File: config.mk
export PLATFORM = ihp-sg13g2
export DESIGN_NAME = gold_fill_ctrl
export DESIGN_NICKNAME = d
export VERILOG_FILES = /design/src/rtl/gold_fill_ctrl.sv
export SDC_FILE = /design/constraint.sdc
export NUM_CORES = 1
export LEC_CHECK = 0
export ABC_AREA = 1
export BUFFER_PORTS_ARGS = -buffer_cell sg13g2_buf_4
export CORE_ASPECT_RATIO = 1.4
export CORE_MARGIN = 20
export CORE_UTILIZATION = 50
export CTS_CLUSTER_DIAMETER = 40
export DETAILED_ROUTE_END_ITERATION = 10
export PLACE_DENSITY_LB_ADDON = 0.08
export SLEW_MARGIN = 5
export SYNTH_ARGS = -nofsm -noshare
export SYNTH_HDL_FRONTEND = slang
export SYNTH_SLANG_ARGS = --single-unit
export TNS_END_PERCENT = 1
File: constraint.sdc
create_clock -name Clock -period 2.3 [get_ports Clock]
set_input_delay 0.23 -clock Clock [delete_from_list [all_inputs] [get_ports Clock]]
set_output_delay 0.23 -clock Clock [all_outputs]
set_load 0.02 [all_outputs]
File: src/rtl/gold_fill_ctrl.sv
// gold_fill_ctrl: loads a parallel seed into the sub-generator A delay line
// one bit per cycle, then gates its free run and counts chips per epoch.
module gold_fill_ctrl #(
  parameter int FILL_LEN  = 26,
  parameter int CNT_W     = 5,
  parameter int EPOCH_LEN = 1023,
  parameter int EP_W      = 10
) (
  input  logic                Clock,
  input  logic                Reset_n,
  input  logic                Load_Valid,
  input  logic [FILL_LEN-1:0] Seed,
  input  logic                Run,
  output logic                Load_Ready,
  output logic                Enable,
  output logic                Fill_En_A,
  output logic                New_Fill_A,
  output logic                Busy,
  output logic                Fill_Done,
  output logic                Seed_Err,
  output logic [EP_W-1:0]     Chip_Cnt,
  output logic                Epoch
);

  typedef enum logic [1:0] {
    IDLE = 2'd0,
    FILL = 2'd1,
    RUN  = 2'd2
  } state_t;

  localparam logic [CNT_W-1:0] LAST_IDX  = CNT_W'(FILL_LEN - 1);
  localparam logic [EP_W-1:0]  LAST_CHIP = EP_W'(EPOCH_LEN - 1);

  state_t              state_q;
  logic [FILL_LEN-1:0] seed_q;
  logic [CNT_W-1:0]    idx_q;
  logic                fill_en_q;
  logic                new_fill_q;
  logic                fill_done_q;
  logic                seed_err_q;
  logic [EP_W-1:0]     chip_cnt_q;

  logic in_fill;
  logic in_run;
  logic chip;

  assign in_fill = (state_q == FILL);
  assign in_run  = (state_q == RUN);
  // A chip is any RUN cycle with the gate open; the generator shifts on it.
  assign chip    = in_run & Run;

  // Handshake, state and control outputs that depend only on state/Run/count.
  assign Load_Ready = ~in_fill;
  assign Busy       = in_fill;
  assign Enable     = in_fill | chip;
  assign Epoch      = chip & (chip_cnt_q == LAST_CHIP);

  assign Fill_En_A  = fill_en_q;
  assign New_Fill_A = new_fill_q;
  assign Fill_Done  = fill_done_q;
  assign Seed_Err   = seed_err_q;
  assign Chip_Cnt   = chip_cnt_q;

  // Fill/run sequencer with registered fill-side outputs and chip counter.
  always_ff @(posedge Clock or negedge Reset_n) begin
    if (!Reset_n) begin
      state_q     <= IDLE;
      seed_q      <= '0;
      idx_q       <= '0;
      fill_en_q   <= 1'b0;
      new_fill_q  <= 1'b0;
      fill_done_q <= 1'b0;
      seed_err_q  <= 1'b0;
      chip_cnt_q  <= '0;
    end else begin
      fill_done_q <= 1'b0;
      seed_err_q  <= 1'b0;
      case (state_q)
        IDLE, RUN: begin
          // Counting happens first so an accepted load below overrides it.
          if (chip) begin
            chip_cnt_q <= (chip_cnt_q == LAST_CHIP) ? '0 : chip_cnt_q + 1'b1;
          end
          if (Load_Valid) begin
            if (Seed == '0) begin
              // All-zero fill would lock the LFSR; consume it and flag.
              seed_err_q <= 1'b1;
            end else begin
              state_q    <= FILL;
              seed_q     <= Seed;
              idx_q      <= '0;
              chip_cnt_q <= '0;
              fill_en_q  <= 1'b1;
              new_fill_q <= Seed[0];
            end
          end
        end
        FILL: begin
          if (idx_q == LAST_IDX) begin
            state_q     <= RUN;
            fill_en_q   <= 1'b0;
            new_fill_q  <= 1'b0;
            fill_done_q <= 1'b1;
          end else begin
            // The seed register shifts down so bit 1 is always the next bit.
            idx_q      <= idx_q + 1'b1;
            seed_q     <= seed_q >> 1;
            new_fill_q <= seed_q[1];
          end
        end
        default: state_q <= IDLE;
      endcase
    end
  end

endmodule

==> results of run 1 <==
## report_power, final
part	switching [mW]	total (mW)	internal, mW
sequential	0.0946	1.55	1.45
clock	0.179	0.326	0.147
combinational	0.463	0.880	0.417
## layer usage
| layer | global-route usage | up-vias |
|---|---|---|
| Metal1 | - | 1129 |
| Metal2 | 0.167 | 911 |
| Metal3 | 0.101 | 13 |
| Metal4 | 0 | 0 |
| Metal5 | 0 | - |
## cell usage after synthesis
library cell	instances	area share
a21oi_1	5	0.0098
and2_1	1	0.0020
buf_1	5	0.0078
buf_2	5	0.0098
buf_8	3	0.015
dfrbpq_1	46	0.49
inv_1	12	0.014
inv_2	8	0.013
mux2_1	18	0.070
nand2_1	42	0.066
nand2_2	46	0.11
nand2b_1	6	0.012
nand3_1	38	0.074
nand3b_1	1	0.0027
nand4_1	1	0.0023
nor2_1	23	0.036
nor2_2	6	0.014
nor2b_1	3	0.0059
nor3_1	11	0.021
nor3_2	1	0.0035
o21ai_1	8	0.016
xnor2_1	3	0.0094
xor2_1	1	0.0031
## cells by family (layout without fill, tap and decap cells)
logic type	after synthesis	in the layout	share of synthesized area
buf+inv	33	105	0.0594
flops	46	46	0.485
mux	18	18	0.0703
simple gates	179	179	0.347
compound gates	13	13	0.0254
xor+xnor	4	4	0.0125
## per-stage QoR
step | util | hold WS [ns] | power (mW) | instances | instance area, µm²
6_report | 0.620 | 0.196 | 2.75 | 365 | 5510
2_1_floorplan | - | 0.270 | 2.23 | 293 | 4640
3_3_place_gp | 0.604 | 0.289 | 2.42 | 354 | 5370
4_1_cts | 0.620 | 0.180 | 2.77 | 365 | 5510
3_5_place_dp | 0.604 | 0.286 | 2.45 | 354 | 5370
5_1_grt | 0.620 | 0.159 | 2.91 | 365 | 5510
## worst min-delay path by stage
stage,start,slack (ns),cells past startpoint,to
after global placement,seed_q[7],0.29,2,seed_q[7]
final,Seed[25],0.20,3,seed_q[25]
after global routing,Seed[25],0.16,3,seed_q[25]
after CTS,Seed[25],0.18,3,seed_q[25]
after floorplan,seed_q[25],0.27,2,seed_q[25]
after detailed placement,seed_q[25],0.29,2,seed_q[25]
## sequential cells by signal, indices dropped and copies added (netlist names)
register and flops:
Seed_Err 1, seed_q 25, Fill_En_A 1, idx_q 5, Chip_Cnt 10, state_q 2
Fill_Done 1, New_Fill_A 1
## final cells by class
| class | count | area (µm²) | area share |
|---|---|---|---|
| inverters | 20 | 123 | 0.0224 |
| clock inverters | 2 | 10.9 | 0.00197 |
| flip-flops and latches | 46 | 2250 | 0.409 |
| clock buffers | 9 | 131 | 0.0237 |
| repair buffers | 74 | 878 | 0.159 |
| multi-input cells | 214 | 2120 | 0.384 |
## critical path: stages (launching register included)
cell	delay [ns]
dfrbpq_1	0.21
inv_1	0.05
nor3_1	0.09
nand3_1	0.11
nand2_1	0.15
buf_1	0.18
buf_1	0.19
buf_1	0.17
nand3_1	0.13
nand2_2	0.05
==> flow_summary.json, run 1 <==
{
  "status": "completed",
  "worst_pin_slew_ns": 0.237,
  "slew_violations": 0,
  "grt_pass1_wl_mm": 13.4,
  "via_per_inst": 5.62,
  "crit_path_end": "seed_q[22]",
  "cts_tree": "done",
  "crit_fanout": 8,
  "rsz0062_at_grt": "false",
  "die_y_um": 154,
  "finalSetupViolCount": 0,
  "wirelength_mm": 8.27,
  "fillers": 504,
  "die_w_um": 121,
  "cp_data_required_time_ns": 2.41,
  "arrival_ns": 1.57,
  "h-tree-depth": 3,
  "fin_crit_ns": 1.45,
  "nets": 395,
  "criticalPathCategory": "reg -> reg",
  "via_count": 2053,
  "drv_fanout": 0,
  "finalHoldViolations": 0,
  "irDropWorstVdd_mv": 5.03,
  "hp-class": "in -> reg",
  "numCtsBuffers": 9,
  "clk_pin_slew_worst_paths_ns": 0.05,
  "pin_count": 48,
  "wl_metal4_um": 61,
  "io_buffers": 47,
  "slew-limit-headroom": 0.906,
  "topRoutingLayerUsed": "Metal4",
  "worstReg2RegStart": "idx_q[0]",
  "wl_metal2_mm": 4.68,
  "dp_hpwl_mm": 6.61,
  "max_freq_mhz": 689,
  "num_antenna_cells": 0,
  "power.leakage_nw": 237,
  "die-area_mm2": 0.0187,
  "cts_setup_buffers": 0,
  "taps": 0,
  "pre_cts_ws_ns": 0.869,
  "syn_area_mm2": 0.00464,
  "clock-root-buffer": "buf_4",
  "cts_buffer_depth": 2,
  "critPathLaunchType": "flip-flop",
  "syn_avg_cell_area_um2": 15.9,
  "ys_ff_latch": 46,
  "rows": 29,
  "setup_ws_ns": 0.848,
  "area_growth_pct": 18.7,
  "dr.first_iter.drc_count": 102,
  "start_util": 0.522,
  "first_global_vias": 2150,
  "yosysUniqueCellTypes": 23,
  "max_cap_viol_count": 0,
  "period_share": 0.631,
  "r2r_setup_slack_ns": 0.85,
  "clock-sinks": 46,
  "core_area_mm2": 0.00889,
  "drtPass1Iterations": 4,
  "worstSetupStartpoint": "idx_q[0]",
  "ys_warn_count": 1,
  "synth_nets": 323,
  "antenna_found_initial": 0,
  "layout_commonest_cell": "buf_4",
  "r2r_cells": 9,
  "grt_max_degree": 9,
  "timing.rr.end": "seed_q[22]",
  "hold_buffers": 0,
  "ant_nets": 0,
  "syn-instance-count": 293,
  "wl_metal3_mm": 3.53,
  "routedWlPerCell_um": 22.7,
  "grt_remaining_overflow": 0,
  "finClkSkew_ns": 0.00523,
  "fin_tns_setup_ns": 0,
  "layout-drive-gt1-share": 0.321,
  "power_density_mw_per_mm2": 499,
  "gp_congestion": 0.512,
  "route.detailed.drc": 0,
  "track_usage": 0.0654,
  "most-common-layout-cells": "buf_4, dfrbpq_1, nand2_2",
  "cts-resized-gates": 0,
  "clkLatencyLatePin_ns": 0.23,
  "endpoint_kind": "flip-flop",
  "synth_seq_area_share": 0.485
}
Power figures use the tool's default switching activity.
==> run 2: changes to the inputs <==
Clock period 2.3 ns to 1.4 ns, I/O delays scaled along.
==> run 2 against run 1 <==
Effect of this change:
- setup slack got worse by 0.69 ns
- largest cell class unchanged
- non-clock buffer count increased by 6
- highest routed layer unchanged
- worst hold slack got worse by 0.11 ns
==> flow_summary.json, run 2 (synthesized netlist as in run 1, its figures left out) <==
{
  "via_per_inst": 5.63,
  "layout-drive-gt1-share": 0.345,
  "die_y_um": 154,
  "whs_ns": 0.0879,
  "clk_pin_slew_worst_paths_ns": 0.05,
  "finalSetupViolCount": 0,
  "pin_count": 48,
  "power_density_mw_per_mm2": 819,
  "area_growth_pct": 20.4,
  "irDropWorstVdd_mv": 31.8,
  "first_global_vias": 2203,
  "largest-register": "seed_q",
  "nets": 401,
  "power.leakage_nw": 237,
  "wl_metal2_mm": 4.53,
  "route.detailed.drc": 0,
  "wirelength_mm": 8.26,
  "num_antenna_cells": 0,
  "ant_nets": 0,
  "cp.buffers_inverters": 2,
  "track_usage": 0.0651,
  "total_power_mw": 4.58,
  "crit_slowest_cell": "dfrbpq_1",
  "numCtsBuffers": 9,
  "cpMostUsedCell": "nand2_2",
  "slew-limit-headroom": 0.913,
  "via_count": 2089,
  "fin_tns_setup_ns": 0,
  "drtPass1Iterations": 4,
  "h-tree-depth": 3,
  "clock-root-buffer": "buf_4",
  "die_w_um": 121,
  "cts_setup_buffers": 0,
  "routedWlPerCell_um": 22.3,
  "fillers": 487,
  "criticalPathCategory": "reg -> reg",
  "max_freq_mhz": 803,
  "rows": 29,
  "grt_pass1_wl_mm": 13.6,
  "fin_crit_ns": 1.24,
  "wl_metal3_mm": 3.64,
  "io_buffers": 47,
  "slew_violations": 0,
  "crit_fanout": 8,
  "critPathLaunchType": "flip-flop",
  "core_area_mm2": 0.00889,
  "finClkSkew_ns": 0.00530,
  "crit_family": "simple AND/OR/NAND/NOR gates",
  "finalHoldViolations": 0,
  "antenna_found_initial": 0,
  "crit_chain": "inv_1 -> nor3_1 -> nand3_1 -> nand2_1 -> nand2_2 -> buf_1 -> nand2_2 -> nand2_2",
  "drv_fanout": 0,
  "cpPeakStageDelay_ns": 0.21,
  "grt_max_degree": 9,
  "wl_metal4_um": 89,
  "cts_buffer_depth": 2,
  "period_share": 0.889,
  "grt_remaining_overflow": 0,
  "clkLatencyLatePin_ns": 0.23,
  "cts_tree": "done",
  "dp_hpwl_mm": 6.64,
  "largest_reg_flops": 25,
  "clock-sinks": 46,
  "die-area_mm2": 0.0187,
  "gp_congestion": 0.506,
  "dr.first_iter.drc_count": 70,
  "status": "completed",
  "place_inst": 360,
  "layout_commonest_cell": "buf_4",
  "final_cells": 371,
  "worst_pin_slew_ns": 0.218,
  "arrival_ns": 1.36,
  "taps": 0,
  "cp_data_required_time_ns": 1.52,
  "endpoint_kind": "flip-flop",
  "hp-class": "in -> reg",
  "start_util": 0.522,
  "max_cap_viol_count": 0,
  "rsz0062_at_grt": "false",
  "topRoutingLayerUsed": "Metal4",
  "most-common-layout-cells": "buf_4, dfrbpq_1, nand2_2"
}
[run 2: cell count changes in the layout (fill, tap and decap cells not counted), sizes merged]
cell	previous run	this run
buf	83	89
[run 2: worst reg2reg max path, stage by stage, from the launching register on]
cell and delay (ns):
dfrbpq_1 0.21, inv_1 0.06, nor3_1 0.12, nand3_1 0.14, nand2_1 0.14, nand2_2 0.19
buf_1 0.19, nand2_2 0.05, nand2_2 0.04
[run 2: path summary, 6_finish.rpt]
kind | end | slack, ns | cells past startpoint | from
max in group asynchronous | idx_q[2] | 0.88 | 3 | Reset_n
worst min-delay path | seed_q[25] | 0.09 | 3 | Seed[25]
worst min register to register | seed_q[25] | 0.30 | 2 | seed_q[25]
worst max-delay path | seed_q[1] | 0.16 | 8 | idx_q[0]
worst max register to register | seed_q[1] | 0.16 | 8 | idx_q[0]
min in group asynchronous | seed_q[12] | 0.11 | 1 | Reset_n
[run 2: per-layer routing]
metal / global-route usage / vias up
Metal1: - / 1144
Metal4: 0 / 0
Metal3: 0.105 / 22
Metal5: 0 / -
Metal2: 0.161 / 923
[run 2: final cells by class]
| class | count | area (µm²) | area share |
|---|---|---|---|
| flip-flops and latches | 46 | 2250 | 0.403 |
| multi-input cells | 214 | 2120 | 0.379 |
| clock inverters | 2 | 10.9 | 0.00195 |
| clock buffers | 9 | 131 | 0.0234 |
| inverters | 20 | 123 | 0.0221 |
| repair buffers | 80 | 956 | 0.171 |
[run 2: power breakdown]
| part | switching (mW) | total, mW | internal (mW) |
|---|---|---|---|
| Clock | 0.294 | 0.535 | 0.241 |
| Sequential | 0.159 | 2.55 | 2.39 |
| Combinational | 0.768 | 1.50 | 0.732 |
| Total | 1.22 | 4.58 | 3.36 |
[run 2: timing repair]
item | CTS | global route
hold buffers | 0 | 0
resized for setup | 0 | 1
setup endpoints to repair | 0 | 1
[run 2: per-stage QoR]
| step | util | worst slack (ns) | cell area [µm²] |
|---|---|---|---|
| after floorplan | - | 0.295 | 4640 |
| after global placement | 0.613 | 0.166 | 5450 |
| after detailed placement | 0.613 | 0.124 | 5450 |
| after CTS | 0.629 | 0.104 | 5590 |
| after global routing | 0.629 | 0.0185 | 5590 |
| final | 0.629 | 0.155 | 5590 |
